File: src/rtl/store_monitor.sv
// store_monitor: watches CPU stores for a success pattern, flags a cycle
// budget timeout, and optionally records every store in a first-word-fall-
// through trace FIFO.
// Optional feature macro: STORE_MONITOR_TRACE_EN (trace FIFO present when defined).
//
// Trace handshake: trace_valid=1 means the head fields are valid; asserting
// rd_en while trace_valid=1 consumes the head on the next rising edge. rd_en
// while trace_valid=0 is ignored. There is no backpressure on the store side:
// a store arriving while the FIFO is full and not being popped is dropped and
// recorded in the sticky overflow flag.
module store_monitor #(
    parameter int          DEPTH     = 8,
    parameter logic [63:0] PASS_DATA = 64'd7,
    parameter logic [63:0] PASS_ADR0 = 64'd84,
    parameter logic [63:0] PASS_ADR1 = 64'd128,
    parameter int          TIMEOUT   = 200
) (
    input  logic        clk,
    input  logic        reset,
    input  logic [1:0]  memwrite,
    input  logic [63:0] dataadr,
    input  logic [63:0] writedata,
    input  logic        rd_en,
    output logic        trace_valid,
    output logic [63:0] trace_adr,
    output logic [63:0] trace_data,
    output logic [1:0]  trace_kind,
    output logic [4:0]  trace_count,
    output logic        overflow,
    output logic        pass,
    output logic        timeout,
    output logic [9:0]  cycles
);

    localparam logic [9:0] TIMEOUT_C = 10'(TIMEOUT);
    localparam logic [4:0] DEPTH_C   = 5'(DEPTH);
    localparam logic [9:0] CYC_MAX   = 10'd1023;

    logic       halted;
    logic       store_ev;
    logic       match;
    logic [9:0] cycles_nxt;

    // Decode the current edge: store event, success match and next cycle count.
    always_comb begin
        halted     = pass | timeout;
        store_ev   = (memwrite != 2'b00) && !halted;
        match      = store_ev && (writedata == PASS_DATA) &&
                     ((dataadr == PASS_ADR0) || (dataadr == PASS_ADR1));
        cycles_nxt = (cycles == CYC_MAX) ? cycles : cycles + 10'd1;
    end

    // Status: cycle counter and sticky pass/timeout; a match beats a timeout on the same edge.
    always_ff @(posedge clk or negedge reset) begin
        if (!reset) begin
            cycles  <= '0;
            pass    <= 1'b0;
            timeout <= 1'b0;
        end else if (!halted) begin
            cycles <= cycles_nxt;
            if (match)
                pass <= 1'b1;
            else if (cycles_nxt == TIMEOUT_C)
                timeout <= 1'b1;
        end
    end

`ifdef STORE_MONITOR_TRACE_EN
    localparam int AW = $clog2(DEPTH);

    logic [129:0]  mem [DEPTH];
    logic [AW-1:0] wptr;
    logic [AW-1:0] rptr;
    logic [4:0]    count;
    logic          full;
    logic          pop;
    logic          do_push;

    // FIFO control: a pop frees a slot on the same edge, so push+pop is legal when full.
    always_comb begin
        full    = (count == DEPTH_C);
        pop     = rd_en && (count != 5'd0);
        do_push = store_ev && (!full || pop);
    end

    // FIFO pointers, occupancy and sticky overflow; pointers wrap naturally (power-of-two depth).
    always_ff @(posedge clk or negedge reset) begin
        if (!reset) begin
            wptr     <= '0;
            rptr     <= '0;
            count    <= '0;
            overflow <= 1'b0;
        end else begin
            if (do_push)
                wptr <= wptr + 1'b1;
            if (pop)
                rptr <= rptr + 1'b1;
            count <= count + 5'(do_push) - 5'(pop);
            if (store_ev && full && !pop)
                overflow <= 1'b1;
        end
    end

    // Trace storage: not reset, entries are only read while marked valid.
    always_ff @(posedge clk) begin
        if (do_push)
            mem[wptr] <= {dataadr, writedata, memwrite};
    end

    // Head presentation: fall-through from storage, forced to zero when empty.
    always_comb begin
        trace_valid = (count != 5'd0);
        trace_count = count;
        {trace_adr, trace_data, trace_kind} = trace_valid ? mem[rptr] : 130'd0;
    end
`else
    logic unused_trace;

    // Trace disabled: all trace outputs held at zero, rd_en has no effect.
    always_comb begin
        trace_valid  = 1'b0;
        trace_adr    = '0;
        trace_data   = '0;
        trace_kind   = '0;
        trace_count  = '0;
        overflow     = 1'b0;
        unused_trace = &{1'b0, rd_en, DEPTH_C};
    end
`endif

endmodule

File: config.mk
export PLATFORM = asap7
export DESIGN_NAME = store_monitor
export DESIGN_NICKNAME = d
export VERILOG_FILES = /design/src/rtl/store_monitor.sv
export SDC_FILE = /design/constraint.sdc
export NUM_CORES = 1
export LEC_CHECK = 0
export BUFFER_PORTS_ARGS = -buffer_cell BUFx2_ASAP7_75t_R
export CORE_MARGIN = 1
export CORE_UTILIZATION = 33
export CORNER = TC
export CTS_BUF_LIST = BUFx8_ASAP7_75t_R BUFx16f_ASAP7_75t_R
export DETAILED_ROUTE_END_ITERATION = 7
export GPL_TIMING_DRIVEN = 0
export HOLD_SLACK_MARGIN = 8.0
export PLACE_DENSITY = 0.83
export REMOVE_ABC_BUFFERS = 1
export SETUP_SLACK_MARGIN = 40.0
export SLEW_MARGIN = 15
export SYNTH_ARGS = -nofsm -noshare
export SYNTH_HDL_FRONTEND = slang
export SYNTH_SLANG_ARGS = --single-unit
File: constraint.sdc
# times in ps, capacitances in fF
create_clock -name clk -period 440 [get_ports clk]
set_clock_uncertainty 5 [all_clocks]
set_input_delay 88 -clock clk [delete_from_list [all_inputs] [get_ports clk]]
set_output_delay 88 -clock clk [all_outputs]
set_load 5 [all_outputs]
File: asap7_excerpts/config.mk
# Excerpt of asap7/config.mk
# A value set with ?= is a default, which the design's own settings replace.
export DONT_USE_CELLS          = *x1p*_ASAP7* *xp*_ASAP7*
export DONT_USE_CELLS          += SDF* ICG*
export IO_PLACER_H             ?= M4
export IO_PLACER_V             ?= M5
export MIN_ROUTING_LAYER       ?= M2
export MIN_CLK_ROUTING_LAYER   ?= M4
export MAX_ROUTING_LAYER       ?= M7
File: asap7_excerpts/tech.lef
# Excerpt of asap7/lef/asap7_tech_1x_201209.lef
LAYER M2
  TYPE ROUTING ;
  DIRECTION HORIZONTAL ;
  WIDTH 0.018 ;
  PITCH 0.045 0.036 ;
END M2
LAYER M3
  TYPE ROUTING ;
  DIRECTION VERTICAL ;
  PITCH 0.036 ;
  WIDTH 0.018 ;
END M3
LAYER M4
  TYPE ROUTING ;
  DIRECTION HORIZONTAL ;
  PITCH 0.048 ;
  WIDTH 0.024 ;
END M4
LAYER M5
  TYPE ROUTING ;
  DIRECTION VERTICAL ;
  PITCH 0.048 ;
  WIDTH 0.024 ;
END M5
LAYER M6
  TYPE ROUTING ;
  DIRECTION HORIZONTAL ;
  PITCH 0.064 ;
  WIDTH 0.032 ;
END M6
LAYER M7
  TYPE ROUTING ;
  DIRECTION VERTICAL ;
  PITCH 0.064 ;
  WIDTH 0.032 ;
  TYPE ROUTING ;
  DIRECTION VERTICAL ;
END M7
# Excerpt of asap7/lef/asap7sc7p5t_28_R_1x_220121a.lef
SITE asap7sc7p5t
  CLASS CORE ;
  SIZE 0.054 BY 0.270 ;
END asap7sc7p5t
File: asap7_excerpts/setRC.tcl
# Excerpt of asap7/setRC.tcl
# Resistance in kohm and capacitance in fF, per um of wire. Final timing uses extracted values instead.
set_layer_rc -layer M2 -resistance 4.62311E-02 -capacitance 1.84542E-01
set_layer_rc -layer M3 -resistance 3.63251E-02 -capacitance 1.53955E-01
set_layer_rc -layer M4 -resistance 2.03083E-02 -capacitance 1.89434E-01
set_layer_rc -layer M5 -resistance 1.93005E-02 -capacitance 1.71593E-01
set_layer_rc -layer M6 -resistance 1.18619E-02 -capacitance 1.76146E-01
set_layer_rc -layer M7 -resistance 1.25311E-02 -capacitance 1.47030E-01
set_wire_rc -signal -resistance 3.23151E-02 -capacitance 1.73323E-01
set_wire_rc -clock -resistance 5.13971E-02 -capacitance 1.44549E-01
File: asap7_excerpts/cells.lib
/* Excerpt of the cell library that the flow read, with its values unchanged. Cells: for some kinds
   of gate, the type with the most total area after synthesis (run 1). Some cells of the worst setup
   path after layout (run 1) are included. Delay tables are given for some arcs of that path. Units
   and nominal conditions, the same in each file, are given once. Other cells, attributes and tables
   are omitted. */
/* asap7/lib/NLDM/asap7sc7p5t_INVBUF_RVT_TT_nldm_220122.lib.gz */
library (asap7sc7p5t_INVBUF_RVT_TT_nldm_211120) {
  delay_model : table_lookup;
  capacitive_load_unit (1,ff);
  leakage_power_unit : "1pW";
  time_unit : "1ps";
  voltage_unit : "1V";
  nom_temperature : 25;
  nom_voltage : 0.7;
  operating_conditions (PVT_0P7V_25C) {
    process : 1;
    temperature : 25;
    voltage : 0.7;
  }
  cell (BUFx2_ASAP7_75t_R) {
    area : 0.0729;
    leakage_power () {
      value : 136.426;
    }
    pin (Y) {
      direction : output;
      function : "A";
    }
    pin (A) {
      direction : input;
      capacitance : 0.534279;
    }
  }
  cell (INVx1_ASAP7_75t_R) {
    area : 0.04374;
    leakage_power () {
      value : 51.1588;
    }
    pin (Y) {
      direction : output;
      function : "!A";
    }
    pin (A) {
      direction : input;
      capacitance : 0.619928;
    }
  }
}
/* asap7/lib/NLDM/asap7sc7p5t_SEQ_RVT_TT_nldm_220123.lib */
library (asap7sc7p5t_SEQ_RVT_TT_nldm_220123) {
  lu_table_template (delay_template_7x7) {
    variable_1 : input_net_transition;
    variable_2 : total_output_net_capacitance;
  }
  cell (DFFASRHQNx1_ASAP7_75t_R) {
    area : 0.37908;
    leakage_power () {
      value : 288.555;
    }
    pin (QN) {
      direction : output;
      function : "IQN";
      timing () {
        related_pin : "CLK";
        timing_sense : non_unate;
        timing_type : rising_edge;
        cell_fall (delay_template_7x7) {
          index_1 ("5, 10, 20, 40, 80, 160, 320");
          index_2 ("0.72, 1.44, 2.88, 5.76, 11.52, 23.04, 46.08");
          values ( \
            "52.3163, 58.133, 67.2161, 80.6453, 102.26, 141.037, 216.121", \
            "54.0278, 59.8579, 68.9454, 82.3745, 103.994, 142.767, 217.848", \
            "57.3852, 63.2169, 72.3062, 85.7377, 107.359, 146.133, 221.215", \
            "63.0432, 68.8819, 77.9739, 91.4094, 113.046, 151.79, 226.828", \
            "71.2421, 77.1001, 86.1947, 99.6339, 121.274, 160.028, 235.072", \
            "82.509, 88.3227, 97.4044, 110.844, 132.466, 171.227, 246.26", \
            "97.6352, 103.419, 112.47, 125.896, 147.549, 186.348, 261.403" \
          );
        }
      }
    }
    pin (CLK) {
      direction : input;
      capacitance : 0.462899;
    }
    pin (D) {
      direction : input;
      capacitance : 0.561679;
    }
    pin (RESETN) {
      direction : input;
      capacitance : 0.73979;
    }
    pin (SETN) {
      direction : input;
      capacitance : 1.07945;
    }
    ff (IQN,IQNN) {
      clear : "!SETN";
      clocked_on : "CLK";
      next_state : "!D";
      preset : "!RESETN";
    }
  }
}
/* asap7/lib/NLDM/asap7sc7p5t_SIMPLE_RVT_TT_nldm_211120.lib.gz */
library (asap7sc7p5t_SIMPLE_RVT_TT_nldm_211120) {
  lu_table_template (delay_template_7x7_x1) {
    variable_1 : input_net_transition;
    variable_2 : total_output_net_capacitance;
  }
  cell (AND2x4_ASAP7_75t_R) {
    area : 0.1458;
    pin (Y) {
      direction : output;
      function : "(A * B)";
      timing () {
        related_pin : "B";
        timing_sense : positive_unate;
        timing_type : combinational;
        cell_fall (delay_template_7x7_x1) {
          index_1 ("5, 10, 20, 40, 80, 160, 320");
          index_2 ("2.88, 5.76, 11.52, 23.04, 46.08, 92.16, 184.32");
          values ( \
            "18.3162, 21.3482, 26.6195, 36.3017, 55.1706, 92.8013, 167.824", \
            "19.9531, 23.0185, 28.2811, 37.9827, 56.8738, 94.4759, 169.524", \
            "23.5853, 26.6441, 31.7598, 41.4438, 60.4536, 98.0235, 173.079", \
            "29.9107, 33.0329, 38.357, 48.0821, 66.9339, 104.49, 179.53", \
            "38.7101, 42.114, 47.6299, 57.5061, 76.3985, 113.999, 188.973", \
            "51.1006, 54.7865, 60.7765, 70.838, 89.8479, 127.557, 202.445", \
            "68.4431, 72.7594, 79.2852, 89.8106, 108.917, 146.392, 221.453" \
          );
        }
      }
    }
    pin (A) {
      direction : input;
      capacitance : 1.02282;
    }
    pin (B) {
      direction : input;
      capacitance : 0.986417;
    }
  }
  cell (OR4x1_ASAP7_75t_R) {
    area : 0.10206;
    leakage_power () {
      value : 88.8269;
    }
    pin (Y) {
      direction : output;
      function : "(A) + (B) + (C) + (D)";
    }
    pin (A) {
      direction : input;
      capacitance : 0.596175;
    }
    pin (B) {
      direction : input;
      capacitance : 0.551855;
    }
    pin (C) {
      direction : input;
      capacitance : 0.547777;
    }
    pin (D) {
      direction : input;
      capacitance : 0.567232;
    }
  }
  cell (OR5x1_ASAP7_75t_R) {
    area : 0.11664;
    pin (Y) {
      direction : output;
      function : "(A) + (B) + (C) + (D) + (E)";
      timing () {
        related_pin : "E";
        timing_sense : positive_unate;
        timing_type : combinational;
        cell_fall (delay_template_7x7_x1) {
          index_1 ("5, 10, 20, 40, 80, 160, 320");
          index_2 ("0.72, 1.44, 2.88, 5.76, 11.52, 23.04, 46.08");
          values ( \
            "45.4282, 49.9858, 57.2298, 69.0952, 89.6148, 127.793, 202.651", \
            "46.5301, 51.051, 58.3369, 70.1981, 90.7104, 128.885, 203.747", \
            "48.4148, 52.9409, 60.2208, 72.0801, 92.6114, 130.787, 205.631", \
            "51.6454, 56.1852, 63.4548, 75.3126, 95.836, 134.026, 208.878", \
            "56.4926, 61.1164, 68.4875, 80.4544, 101.062, 139.182, 214.048", \
            "62.7173, 67.5539, 75.1443, 87.3886, 108.389, 146.953, 221.826", \
            "71.0968, 76.2651, 84.3625, 97.1768, 118.579, 157.382, 232.573" \
          );
        }
      }
    }
    pin (A) {
      direction : input;
      capacitance : 0.516661;
    }
    pin (B) {
      direction : input;
      capacitance : 0.469667;
    }
    pin (C) {
      direction : input;
      capacitance : 0.468006;
    }
    pin (D) {
      direction : input;
      capacitance : 0.468636;
    }
    pin (E) {
      direction : input;
      capacitance : 0.505944;
    }
  }
}
# ---- After elaboration in Yosys (flattened, before gate mapping)
# Index checks and enable logic that the tools add are counted.
# Widths: inputs -> output; s select.
dict set report classes {
  bitwise_logic 3
  muxes 1
  n_reduce_logical 8
  addsub 1
  eq_ne 5
}
# operator count
set op_table {}
lappend op_table {{$eq 64x3->1 const B} 1}
lappend op_table {{$eq 64x7->1 const B} 1}
lappend op_table {{$eq 64x8->1 const B} 1}
lappend op_table {{$add 10x1->10 const B} 1}
lappend op_table {{$eq 10x10->1 const B} 1}
lappend op_table {{$eq 10x8->1 const B} 1}
lappend op_table {{$mux 10} 1}
lappend op_table {{$logic_and 1x1->1} 3}
lappend op_table {{$reduce_and 3->1} 1}
lappend op_table {{$not 1->1} 2}
lappend op_table {{$reduce_and 2->1} 1}
lappend op_table {{$reduce_bool 2->1} 1}
lappend op_table {{$logic_not 1->1} 1}
lappend op_table {{$logic_or 1x1->1} 1}
lappend op_table {{$or 1x1->1} 1}
dict set report word_totals {
  out_inout_bits 149
  inputBits 133
  elab_cells 21
  reg_bits 12
}

# ---- Depth between registers and ports, before layout
# Gate-level depths: netlist (run 1).
dict set report depth {
  word_depth 7
  mapped_depth 8
  depth_no_buf 6
}

# ---- Least setup slack after synthesis (run 1)
# No wires, ideal clock.
dict set report synth_timing {
  path_kind {input-to-reg}
  startpoint {input port writedata[54]}
  endpoint {register pass}
  setup_slack_ps 105.6
  path_stages 6
  required_time_ps 406.5
  setup_time_ps 28.5
  arrival_ps 300.9
  n_path_buf 0
  path_cell_list {OR4x1 -> OR5x1 -> OR4x1 -> OR4x1 -> OR5x1 -> NAND2x1}
}
dict set report synth_between {
  elab_chain_len 4
}
# item line_no
set synth_rtl {}
lappend synth_rtl {{start, declared} 22} ;# input logic [63:0] writedata,
lappend synth_rtl {{$eq 64x3->1} 48} ;# match = store_ev && (writedata == PASS_DATA) &&
lappend synth_rtl {{$logic_and 1x1->1 (2 in a row)} 48}
lappend synth_rtl {{$reduce_and 2->1 (no line)} --}
lappend synth_rtl {{end signal, assigned} 57} ;# pass <= 1'b0;
lappend synth_rtl {{end signal, assigned} 62} ;# pass <= 1'b1;
lappend synth_rtl {{end, declared} 30} ;# output logic pass,
# Every way passes these cells.
# A chain may end at the register's enable or synchronous reset.

# ---- Worst setup path after layout (run 1)
dict set report layout_timing {
  startpoint {register cycles[1]}
  endpoint {register cycles[1]}
}
dict set report layout_between {
  elab_chain_len 2
  word_cells_on_any_way 3
  cone_classes {add/sub (1); eq/ne (1); mux (1)}
}
# item line_no
set layout_rtl {}
lappend layout_rtl {{start, declared} 32} ;# output logic [9:0] cycles
lappend layout_rtl {{start signal, assigned} 60} ;# cycles <= cycles_nxt;
lappend layout_rtl {{$add 10x1->10 / $eq 10x10->1 (equally long branches)} 50} ;# cycles_nxt = (cycles == CYC_MAX) ? cycles : cycles + 10'd1;
lappend layout_rtl {{$mux 10 *} 50}
# Mark *: on every way between the ends. The rest lies on a longest branch, timed or not.

# ---- The excerpt's cells in the synthesized netlist (run 1)
# lib_cell count area_um2
set synth_cell_usage {}
lappend synth_cell_usage {BUFx2 138 10.060}
lappend synth_cell_usage {DFFASRHQNx1 12 4.549}
lappend synth_cell_usage {OR4x1 25 2.552}
lappend synth_cell_usage {OR5x1 17 1.983}
lappend synth_cell_usage {INVx1 19 0.831}
lappend synth_cell_usage {AND2x4 1 0.146}
lappend synth_cell_usage {{other types (17)} 46 4.884}
lappend synth_cell_usage {{all cells} 258 25.005}

# ---- Worst setup path after layout (run 1), arc by arc
# Extracted parasitics: loads include the wires, and delays are computed at the effective capacitance, not at the whole load.
dict set report layout_launch {
  path_kind {reg-to-reg}
  launch_clk_at_ps 42.4
}
# lib_cell arc edges input_wire_delay_ps in_slew_ps fanout output_load_fF arc_delay_ps t_out_ps
set layout_path_arcs {}
lappend layout_path_arcs {DFFASRHQNx1 {CLK -> QN} {rise -> fall} 0.0 11.8 7 6.98 87.0 129.4}
lappend layout_path_arcs {OR4x1 {C -> Y} {fall -> fall} 1.2 66.9 4 3.26 59.2 189.8}
lappend layout_path_arcs {OR3x1 {C -> Y} {fall -> fall} 0.4 33.0 6 3.74 46.1 236.2}
lappend layout_path_arcs {OR5x1 {E -> Y} {fall -> fall} 0.2 33.8 2 1.57 55.7 292.2}
lappend layout_path_arcs {AND3x1 {C -> Y} {fall -> fall} 0.2 23.0 7 8.17 45.7 338.1}
lappend layout_path_arcs {AND2x4 {B -> Y} {fall -> fall} 0.8 61.7 2 2.76 34.5 373.4}
lappend layout_path_arcs {XNOR2x1 {B -> Y} {fall -> rise} 0.2 11.3 1 0.69 11.7 385.2}
dict set report layout_capture {
  arrival_ps 385.3
  required_time_ps 457.7
  setup_slack_ps 72.4
}

==> metrics.csv, run 1 <==
metric,value,unit
finalCriticalPeriod,368,ps
start_kind,register,
cts.sinks,12,
cts_tree,done,
synth_async_sr_flop_share,1.00,
vias_per_cell,5.22,
yosys_warnings,1,
dp_slack,73.3,ps
die_area,115,um2
fillCellCount,378,
worstPathArrival,385,ps
cts-root-buf,BUFx8,
grt_use_total,0.0816,
wl_per_cell,1.80,um
ant_nets,0,
hold_ws,43.1,ps
multiInputGateArea,9.19,um2
synthesis.area,25.0,um2
critPathCaptureType,register,
vdd_drop_max,1120,uV
synth_ff_type,DFFASRHQNx1,
synth_seq_area_share,0.182,
dp_hpwl,787,um
drt_iter0_markers,28,
ff_latch_area,4.55,um2
drt_wl_total,852,um
critPathKind,register to register,
overflow,0,
fin_util,0.470,
grt_pass1_wl,1180,um
postCtsSetupRepairBufs,0,
ios,282,
yosysTopAreaCell,BUFx2,
diodes,0,
clk_latency,43,ps
htreeDepth,1,
synth_common_cells,"BUFx2 (138), OR4x1 (25), INVx1 (19)",
synth_cell_types,23,
postSynthAreaPerCell,0.0969,um2
fp.dieH,10.7,um
worst_slack,72.4,ps
clock_path_buffers,2,
cts_resized,0,
cts-buffers-inserted,3,
grt_pass1_vias,2636,
stdcell_count,474,
cp.required,458,ps
nNetsFinal,546,
syn_to_final_growth,36.0,%
cts_hold_buf,0,
drive_gt1_frac,0.381,
critPathMaxFanout,7,
drv_slew,0,
reg2reg_depth,6,
ys_ff_latch,12,
path_clk_slew,12,ps
place.gp.congestion,0.551,
period_share,0.835,
min_path_type,primary input to async pin,
yosysTopAreaCellShare,0.402,
port_buffers,143,
initial_utilization,0.346,
cap_viol_max_count,0,
p_leak,22.5,nW
die_w,10.7,um
place_inst,470,
hold_violations,0,
grt_max_degree,13,
status,"complete, no violations",
rsz0062_at_grt,false,
tns,0,ps
remaining_drc_errors,0,
core.rowCount,31,
yosysMostFrequentCell,BUFx2,
dr_total_vias,2472,
worstMarginPinSlew,99.8,ps
synth_area_leaders,"BUFx2 (40%), DFFASRHQNx1 (18%), OR4x1 (10%)",
setup_viol,0,
synthCells,258,
fmax,2720,MHz
fp.coreArea,72.3,um2
power_density,3640,nW/um2
dr.pass1.iters,2,
slew_headroom,0.688,
per-layer routing:
layer,up-vias,global-route usage,wire length [um]
M4,151,0.0757,195
M1,906,-,-
M6,0,0,0
M5,0,0.0653,134
M3,325,0.136,306
M2,1090,0.134,215
M7,-,0,0
cell type report:
type | instances | share of cell area
clock buffer | 4 | 0.0206
inverter | 19 | 0.0244
multi-input combinational | 85 | 0.270
sequential | 12 | 0.134
tap | 62 | 0.0532
tie | 149 | 0.192
timing repair buffer | 143 | 0.306
path summary, 6_finish.rpt:
path	start	end	slack, ps
setup / recovery	cycles[1]$_DFFE_PN0N_	cycles[1]$_DFFE_PN0N_	72
hold / removal	reset	cycles[2]$_DFFE_PN0N_	43
setup reg to reg	cycles[1]$_DFFE_PN0N_	cycles[1]$_DFFE_PN0N_	72
hold reg to reg	cycles[9]$_DFFE_PN0N_	cycles[9]$_DFFE_PN0N_	62
max in group asynchronous	reset	cycles[9]$_DFFE_PN0N_	374
min in group clk	cycles[9]$_DFFE_PN0N_	cycles[9]$_DFFE_PN0N_	62
critical path: stages, from the launching register on:
cell and delay [ps]:
DFFASRHQNx1 87, OR4x1 59, OR3x1 46, OR5x1 56, AND3x1 46, AND2x4 35, XNOR2x1 12
placed cells by master (no fill, tap or decap), drive strengths merged, types with 2 or more instances in the layout:
cell type / n
INV: 19
AND5: 2
AND2: 2
AOI21: 2
TIEHI: 12
NOR2: 6
AOI22: 4
OR3: 5
OA21: 4
NAND2: 5
OR4: 25
XNOR2: 5
DFFASRHQN: 12
BUF: 147
TIELO: 137
AND3: 3
OR5: 17
AO21: 3
power breakdown:
group	internal, mW	total, mW	switching (mW)
Combinational	0.0166	0.0634	0.0468
Clock	0.0306	0.0422	0.0115
Sequential	0.0182	0.0182	0
Total	0.0654	0.124	0.0583
registers in the layout (all words and copies together), names as in the netlist:
| signal | cells |
|---|---|
| timeout | 1 |
| pass | 1 |
| cycles | 10 |
cells by family (layout without fill, tap and decap cells):
| kind of cell | Yosys count | count (layout) | synth area share |
|---|---|---|---|
| AOI/OAI and AO/OA | 14 | 14 | 0.0641 |
| and+or+nand+nor | 66 | 66 | 0.271 |
| buffers and inverters | 159 | 166 | 0.447 |
| other | 2 | 149 | 0.00350 |
| DFF | 12 | 12 | 0.182 |
| xor gates and xnor gates | 5 | 5 | 0.0327 |
per-stage QoR:
step	instance area, um2	total power, mW
floorplan	21.1	0.0596
global placement	33.3	0.0802
detailed placement	33.3	0.0804
CTS	34.0	0.123
global route	34.0	0.128
finish	34.0	0.124
Power figures use the tool's default switching activity.
==> run 2: changes to the inputs <==
--- a/config.mk
+++ b/config.mk
@@ -5,15 +5,16 @@
 export SDC_FILE = /design/constraint.sdc
 export NUM_CORES = 1
 export LEC_CHECK = 0
+export ABC_AREA = 1
 export BUFFER_PORTS_ARGS = -buffer_cell BUFx2_ASAP7_75t_R
 export CORE_MARGIN = 1
-export CORE_UTILIZATION = 33
+export CORE_UTILIZATION = 34
 export CORNER = TC
 export CTS_BUF_LIST = BUFx8_ASAP7_75t_R BUFx16f_ASAP7_75t_R
 export DETAILED_ROUTE_END_ITERATION = 7
 export GPL_TIMING_DRIVEN = 0
 export HOLD_SLACK_MARGIN = 8.0
-export PLACE_DENSITY = 0.83
+export PLACE_DENSITY = 0.8
 export REMOVE_ABC_BUFFERS = 1
 export SETUP_SLACK_MARGIN = 40.0
 export SLEW_MARGIN = 15
==> constraint.sdc (replaced) <==
# times in ps, capacitances in fF
create_clock -name clk -period 320 [get_ports clk]
set_clock_uncertainty 5 [all_clocks]
set_input_delay 64 -clock clk [delete_from_list [all_inputs] [get_ports clk]]
set_output_delay 64 -clock clk [all_outputs]
set_load 5 [all_outputs]
==> run 2 against run 1 <==
  * Global-route usage fell by 1.3 points
  * Clock-buffer cell count stayed put
  * Synthesized area grew 32%
  * Sequential cell count is the same
  * Hold slack got worse by 24 ps
  * Design area grew 28%
  * Sequential power up 45%
  * Power rose by 50%
  * Maximum frequency rose by 38%
  * Critical endpoint is now timeout$_DFFE_PN0P_
  * Largest cell class is now multi-input gates
  * Largest power group unchanged
==> metrics.csv, run 2 <==
metric,value,unit,change
worstPathArrival,287,ps,-98 ps
die_area,141,um2,+23%
reg2reg_depth,8,,+2
dp_slack,40.0,ps,-33.4 ps
power.total,186,uW,+50%
critPathMaxFanout,5,,-2
synth_seq_area_share,0.137,,-0.0445
setup_viol,0,,unchanged
dr.pass1.iters,2,,unchanged
critPathKind,register to register,,
cp.required,341,ps,-117 ps
postSynthAreaPerCell,0.0946,um2,-2.4%
rrSetupSlack,54,ps,-18 ps
critical_path.cell_chain,"NOR2x2, NAND2x2, NOR2x2, NAND2x2, NAND2x2, XOR2x2, NAND3x1, OAI21x1",,
finalCriticalPeriod,266,ps,-102 ps
syn_to_final_growth,31.0,%,
synthesis.area,33.1,um2,+32%
port_buffers,143,,unchanged
regMostFlops,cycles,,
place.gp.congestion,0.601,,+9.2%
slew_headroom,0.695,,+0.00710
cts_resized,0,,unchanged
worst_slack,54.0,ps,-18.4 ps
final_common_cell,BUFx2,,
synth_ff_type,DFFASRHQNx1,,
cp_slowest_cell,DFFASRHQNx1,,
diodes,0,,unchanged
yosys_warnings,1,,unchanged
grt_pass1_vias,3062,,+16%
period_share,0.831,,-0.00414
clk_latency,43,ps,about the same
rr_endpoint,timeout$_DFFE_PN0P_,,
mostFrequentLayoutCells,"BUFx2 (143), TIELOx1 (137), NOR2x1 (80), NAND2x1 (36), INVx1 (22)",,
cts-root-buf,BUFx8,,
path_clk_slew,12,ps,about the same
yosysMostFrequentCell,BUFx2,,
tns,0,ps,unchanged
wl_per_cell,1.45,um,-20%
cap_viol_max_count,0,,unchanged
largest_register_ffs,10,,unchanged
status,"complete, no violations",,
start_kind,register,,
drt_iter0_markers,17,,-39%
cts.sinks,12,,unchanged
cpMostUsedCell,NAND2x2,,
dr_total_vias,2751,,+11%
initial_utilization,0.347,,+0.000841
power_density,4280,nW/um2,+18%
critPathCapture,timeout$_DFFE_PN0P_,,
max_stage_delay,73,ps,-14 ps
critPathCaptureType,register,,
core.rowCount,36,,+16%
fp.dieH,11.9,um,+11%
drive_gt1_frac,0.352,,-0.0289
synth_cell_types,22,,-4.3%
vdd_drop_max,1610,uV,+44%
r2r-start,cycles[0]$_DFFE_PN0N_,,
htreeDepth,1,,unchanged
top_regs,"cycles: 10 flops, pass: 1 flops, timeout: 1 flops",,
min_path_type,primary input to async pin,,
ys_ff_latch,12,,unchanged
grt_use_total,0.0688,,-0.0128
yosysTopAreaCellShare,0.302,,-0.101
die_w,11.9,um,+11%
synth_area_leaders,"BUFx2 (30%), NOR2x1 (21%), DFFASRHQNx1 (14%)",,
ant_nets,0,,unchanged
cp-startpoint,cycles[0]$_DFFE_PN0N_,,
cts-buffers-inserted,3,,unchanged
clock_path_buffers,2,,unchanged
p_leak,29.6,nW,+32%
synth_common_cells,"BUFx2 (137), NOR2x1 (80), NAND2x1 (36)",,
vias_per_cell,4.69,,-10%
hold_violations,0,,unchanged
dp_hpwl,817,um,+3.8%
nNetsFinal,648,,+19%
fp.coreArea,95.5,um2,+32%
ios,282,,unchanged
overflow,0,,unchanged
synthCells,350,,+36%
remaining_drc_errors,0,,unchanged
worstMarginPinSlew,97.5,ps,-2.27 ps
yosysTopAreaCell,BUFx2,,
drt_wl_total,847,um,-0.59%
cts_tree,done,,
grt_max_degree,13,,unchanged
fillCellCount,508,,+34%
grt_pass1_wl,1240,um,+4.7%
fmax,3760,MHz,+38%
drv_slew,0,,unchanged
rsz0062_at_grt,false,,
synth_async_sr_flop_share,1.00,,unchanged
run 2: cell count changes after synthesis, sizes merged, moves of 7 or more:
cell and change:
OAI21 +9, NAND2 +35, OR5 -17, INV +7, NOR2 +79, OR4 -21
run 2: timing repair:
item                                    CTS  global route
endpoints found under the setup margin    0             1
setup buffers                             0             7
hold buffers                              0             0
run 2: worst min path at each step:
| stage | startpoint | to | slack, ps | depth (start not counted) |
|---|---|---|---|---|
| floorplan | reset | cycles[0]$_DFFE_PN0N_ | 38 | 0 |
| global placement | pass$_DFFE_PN0P_ | pass$_DFFE_PN0P_ | 53 | 1 |
| detailed placement | pass$_DFFE_PN0P_ | pass$_DFFE_PN0P_ | 53 | 1 |
| CTS | reset | cycles[2]$_DFFE_PN0N_ | 19 | 1 |
| global route | reset | cycles[2]$_DFFE_PN0N_ | 20 | 1 |
| finish | reset | cycles[2]$_DFFE_PN0N_ | 19 | 1 |
run 2: cell families after synthesis:
group                  share of synthesized area
AO/OA/AOI/OAI                             0.0691
XOR/XNOR                                  0.0291
flip-flops                                 0.137
AND/OR/NAND/NOR                            0.424
buffers and inverters                      0.338
other                                    0.00264
run 2: critical path, delay by kind of cell (launching register included):
kind,cells,cell delay (ps)
XOR/XNOR,1,36
flip-flops,1,73
AO/OA/AOI/OAI,1,13
AND/OR/NAND/NOR,6,119
run 2: per-stage QoR:
step                utilization  instances  cell area (um2)  hold slack (ps)
finish                    0.454        586             43.4             19.2
global route              0.454        586             43.4             19.6
CTS                       0.448        579             42.8             19.4
detailed placement        0.440        575             42.1             53.2
global placement          0.440        575             42.1             53.3
floorplan                     -        360             29.6             37.8
run 2: layout make-up:
class / count / area (um2) / share of cell area
clock buffers: 4 / 0.700 / 0.0161
inverters: 26 / 1.20 / 0.0276
multi-input cells: 173 / 17.3 / 0.399
flip-flops and latches: 12 / 4.55 / 0.105
well taps: 72 / 2.10 / 0.0484
tie cells: 149 / 6.52 / 0.150
repair buffers: 150 / 11.0 / 0.254
run 2: metal layers:
layer	vias up	routed length [um]	GRT usage
M7	-	0	0
M6	0	0	0
M5	2	147	0.0593
M4	160	170	0.0651
M3	317	314	0.119
M2	1165	214	0.104
M1	1107	-	-
run 2: power breakdown:
group / total, mW / internal (mW) / switching [mW]
combinational: 0.100 / 0.0268 / 0.0733
sequential: 0.0263 / 0.0263 / 0
clock: 0.0592 / 0.0421 / 0.0171
total: 0.186 / 0.0952 / 0.0904
==> run 3: changes to the inputs <==
--- a/config.mk
+++ b/config.mk
@@ -5,16 +5,16 @@
 export SDC_FILE = /design/constraint.sdc
 export NUM_CORES = 1
 export LEC_CHECK = 0
-export ABC_AREA = 1
+export ABC_AREA = 0
 export BUFFER_PORTS_ARGS = -buffer_cell BUFx2_ASAP7_75t_R
 export CORE_MARGIN = 1
-export CORE_UTILIZATION = 34
+export CORE_UTILIZATION = 33
 export CORNER = TC
 export CTS_BUF_LIST = BUFx8_ASAP7_75t_R BUFx16f_ASAP7_75t_R
 export DETAILED_ROUTE_END_ITERATION = 7
 export GPL_TIMING_DRIVEN = 0
 export HOLD_SLACK_MARGIN = 8.0
-export PLACE_DENSITY = 0.8
+export PLACE_DENSITY = 0.83
 export REMOVE_ABC_BUFFERS = 1
 export SETUP_SLACK_MARGIN = 40.0
 export SLEW_MARGIN = 15
==> constraint.sdc (replaced) <==
# times in ps, capacitances in fF
create_clock -name clk -period 280 [get_ports clk]
set_clock_uncertainty 5 [all_clocks]
set_input_delay 56 -clock clk [delete_from_list [all_inputs] [get_ports clk]]
set_output_delay 56 -clock clk [all_outputs]
set_load 5 [all_outputs]
==> run 3 against run 2 <==
  * The flow now finishes with violations (negative setup slack)
  * Hold slack lost 8.7 ps
  * Non-clock buffer count grew 11
  * Clock-buffer cell count unchanged
  * Die area shrank 19%
  * Critical path depth fell by 1
  * Design area down 16%
  * Cell count is 16% lower
  * First-iteration DRC count is 150% higher
  * Routed wire length increased by 5.5%
  * Largest power group unchanged
==> metrics.csv, run 3 (same netlist as run 1, synthesis figures left out) <==
metric,value,unit,change
dr.pass1.iters,2,,unchanged
seqPwrFrac,0.145,,+0.004
violations,negative setup slack,,
r2r-start,cycles[1]$_DFFE_PN0N_,,
largest_register_ffs,10,,unchanged
drt_iter0_markers,42,,+25
drive_gt1_frac,0.421,,+0.0688
status,finished with violations,,
finalCriticalPeriod,291,ps,+25.0 ps
regMostFlops,cycles,,
period_share,1.04,,+0.208
critPathCaptureType,register,,
rr_endpoint,timeout$_DFFE_PN0P_,,
rrSetupSlack,-11,ps,-65 ps
min_path_type,primary input to async pin,,
cts_tree,done,,
fp.coreArea,72.3,um2,-24%
grt_pass1_vias,2717,,-11%
die_w,10.7,um,-9.8%
ios,282,,unchanged
hold_violations,0,,unchanged
cap_viol_max_count,0,,unchanged
clk_latency,43,ps,about the same
place.gp.congestion,0.551,,-8.4%
swShare,0.470,,-0.0171
ant_nets,0,,unchanged
cts_hold_buf,0,,unchanged
wl_per_cell,1.82,um,+26%
cts-root-buf,BUFx8,,
path_clk_slew,13,ps,about the same
final_common_cell,TIELOx1,,
overflow,0,,unchanged
start_kind,register,,
fp.dieH,10.7,um,-9.8%
slew_headroom,0.798,,+0.103
rsz0062_at_grt,true,,
dr_total_vias,2553,,-7.2%
tns,-26.2,ps,-26.2 ps
switching_power,92.7,uW,+2.5%
power.total,197,uW,+6.2%
worstPathArrival,324,ps,+37 ps
worst_slack,-11.0,ps,-65.0 ps
diodes,0,,unchanged
vdd_drop_max,1320,uV,-18%
grt_max_degree,13,,unchanged
power_density,5390,nW/um2,+26%
cts-buffers-inserted,3,,unchanged
power_frac_comb,0.514,,-0.025
dp_hpwl,787,um,-3.6%
p_leak,28.8,nW,-2.8%
initial_utilization,0.346,,-0.000841
cts.sinks,12,,unchanged
syn_to_final_growth,46.2,%,
critPathKind,register to register,,
die_area,115,um2,-19%
top_regs,"cycles: 10 flops, pass: 1 flops, timeout: 1 flops",,
fmax,3440,MHz,-8.6%
worstMarginPinSlew,64.5,ps,-33.0 ps
intPower,104,uW,+9.8%
reg2reg_depth,7,,-1
grt_pass1_wl,1240,um,+0.24%
core.rowCount,31,,-14%
htreeDepth,1,,unchanged
mostFrequentLayoutCells,"TIELOx1 (137), BUFx2 (133), OR4x1 (25), BUFx3 (20), OR5x1 (17)",,
critPathMaxFanout,3,,-2
fin_util,0.506,,+0.0514
clock_path_buffers,2,,unchanged
grt_use_total,0.0860,,+0.0172
remaining_drc_errors,0,,unchanged
setup_viol,5,,+5
vias_per_cell,5.19,,+11%
drv_slew,0,,unchanged
drt_wl_total,894,um,+5.5%
cp.required,313,ps,-28 ps
nNetsFinal,564,,-13%
port_buffers,143,,unchanged
p_clk_frac,0.341,,+0.022
-- run 3: cell count changes in the layout (fill, tap and decap cells not counted), sizes merged, moves of 9 or more --
cell   before  now
NAND2      40    5
NOR2       85    6
OR4         4   25
OAI21       9    0
OR5         0   17
BUF       154  165
-- run 3: per-layer routing --
metal	routed length [um]	up-vias	share of wire	GRT usage
M4	201	151	0.22	0.0775
M6	0	0	0	0
M5	132	0	0.15	0.0664
M1	-	943	-	-
M2	221	1113	0.25	0.136
M3	338	346	0.38	0.151
M7	0	-	0	0
-- run 3: layout make-up --
type | instances | area (um2)
clock buffers | 4 | 0.700
fillers | 363 | 35.8
inverters | 19 | 0.904
multi-input cells | 85 | 9.36
flip-flops and latches | 12 | 4.55
well taps | 62 | 1.81
tie cells | 149 | 6.52
repair buffers | 161 | 12.7
-- run 3: how the worst max path moves through the flow --
stage | from | end | slack [ps]
5_1_grt | cycles[1]$_DFFE_PN0N_ | timeout$_DFFE_PN0P_ | -13
6_report | cycles[1]$_DFFE_PN0N_ | timeout$_DFFE_PN0P_ | -11
3_5_place_dp | cycles[1]$_DFFE_PN0N_ | cycles[0]$_DFFE_PN0N_ | -87
2_1_floorplan | cycles[1]$_DFFE_PN0N_ | cycles[0]$_DFFE_PN0N_ | -67
4_1_cts | cycles[3]$_DFFE_PN0N_ | cycles[0]$_DFFE_PN0N_ | -8
3_3_place_gp | cycles[1]$_DFFE_PN0N_ | cycles[0]$_DFFE_PN0N_ | -86
-- run 3: repair_timing --
item,CTS,global route
setup buffers,10,8
resized for setup,20,12
pin swaps,17,16
setup endpoints to repair,15,18
-- run 3: through the flow --
step	hold slack [ps]	worst slack, ps	std cells	cell area, um2
after floorplan	29.8	-67.0	265	21.1
after global placement	56.4	-85.7	470	33.3
after detailed placement	57.3	-86.7	470	33.3
after CTS	11.7	-8.04	484	35.6
after global routing	11.0	-12.7	492	36.6
final	10.5	-11.0	492	36.6
-- run 3: worst max-delay path, stage by stage (launching register included) --
cell         delay (ps)
DFFASRHQNx1          62
OR4x1                47
OR3x1                35
BUFx3                24
OR3x1                30
AO32x1               36
AND5x1               26
AO21x1               21
-- run 3: power by group through the flow --
stage	sequential [mW]	combinational, mW	clock (mW)
2_1_floorplan	0.0293	0.0643	0
3_5_place_dp	0.0293	0.0971	0
5_1_grt	0.0286	0.105	0.0701
6_report	0.0286	0.101	0.0672
4_1_cts	0.0287	0.0989	0.0669
3_3_place_gp	0.0293	0.0967	0
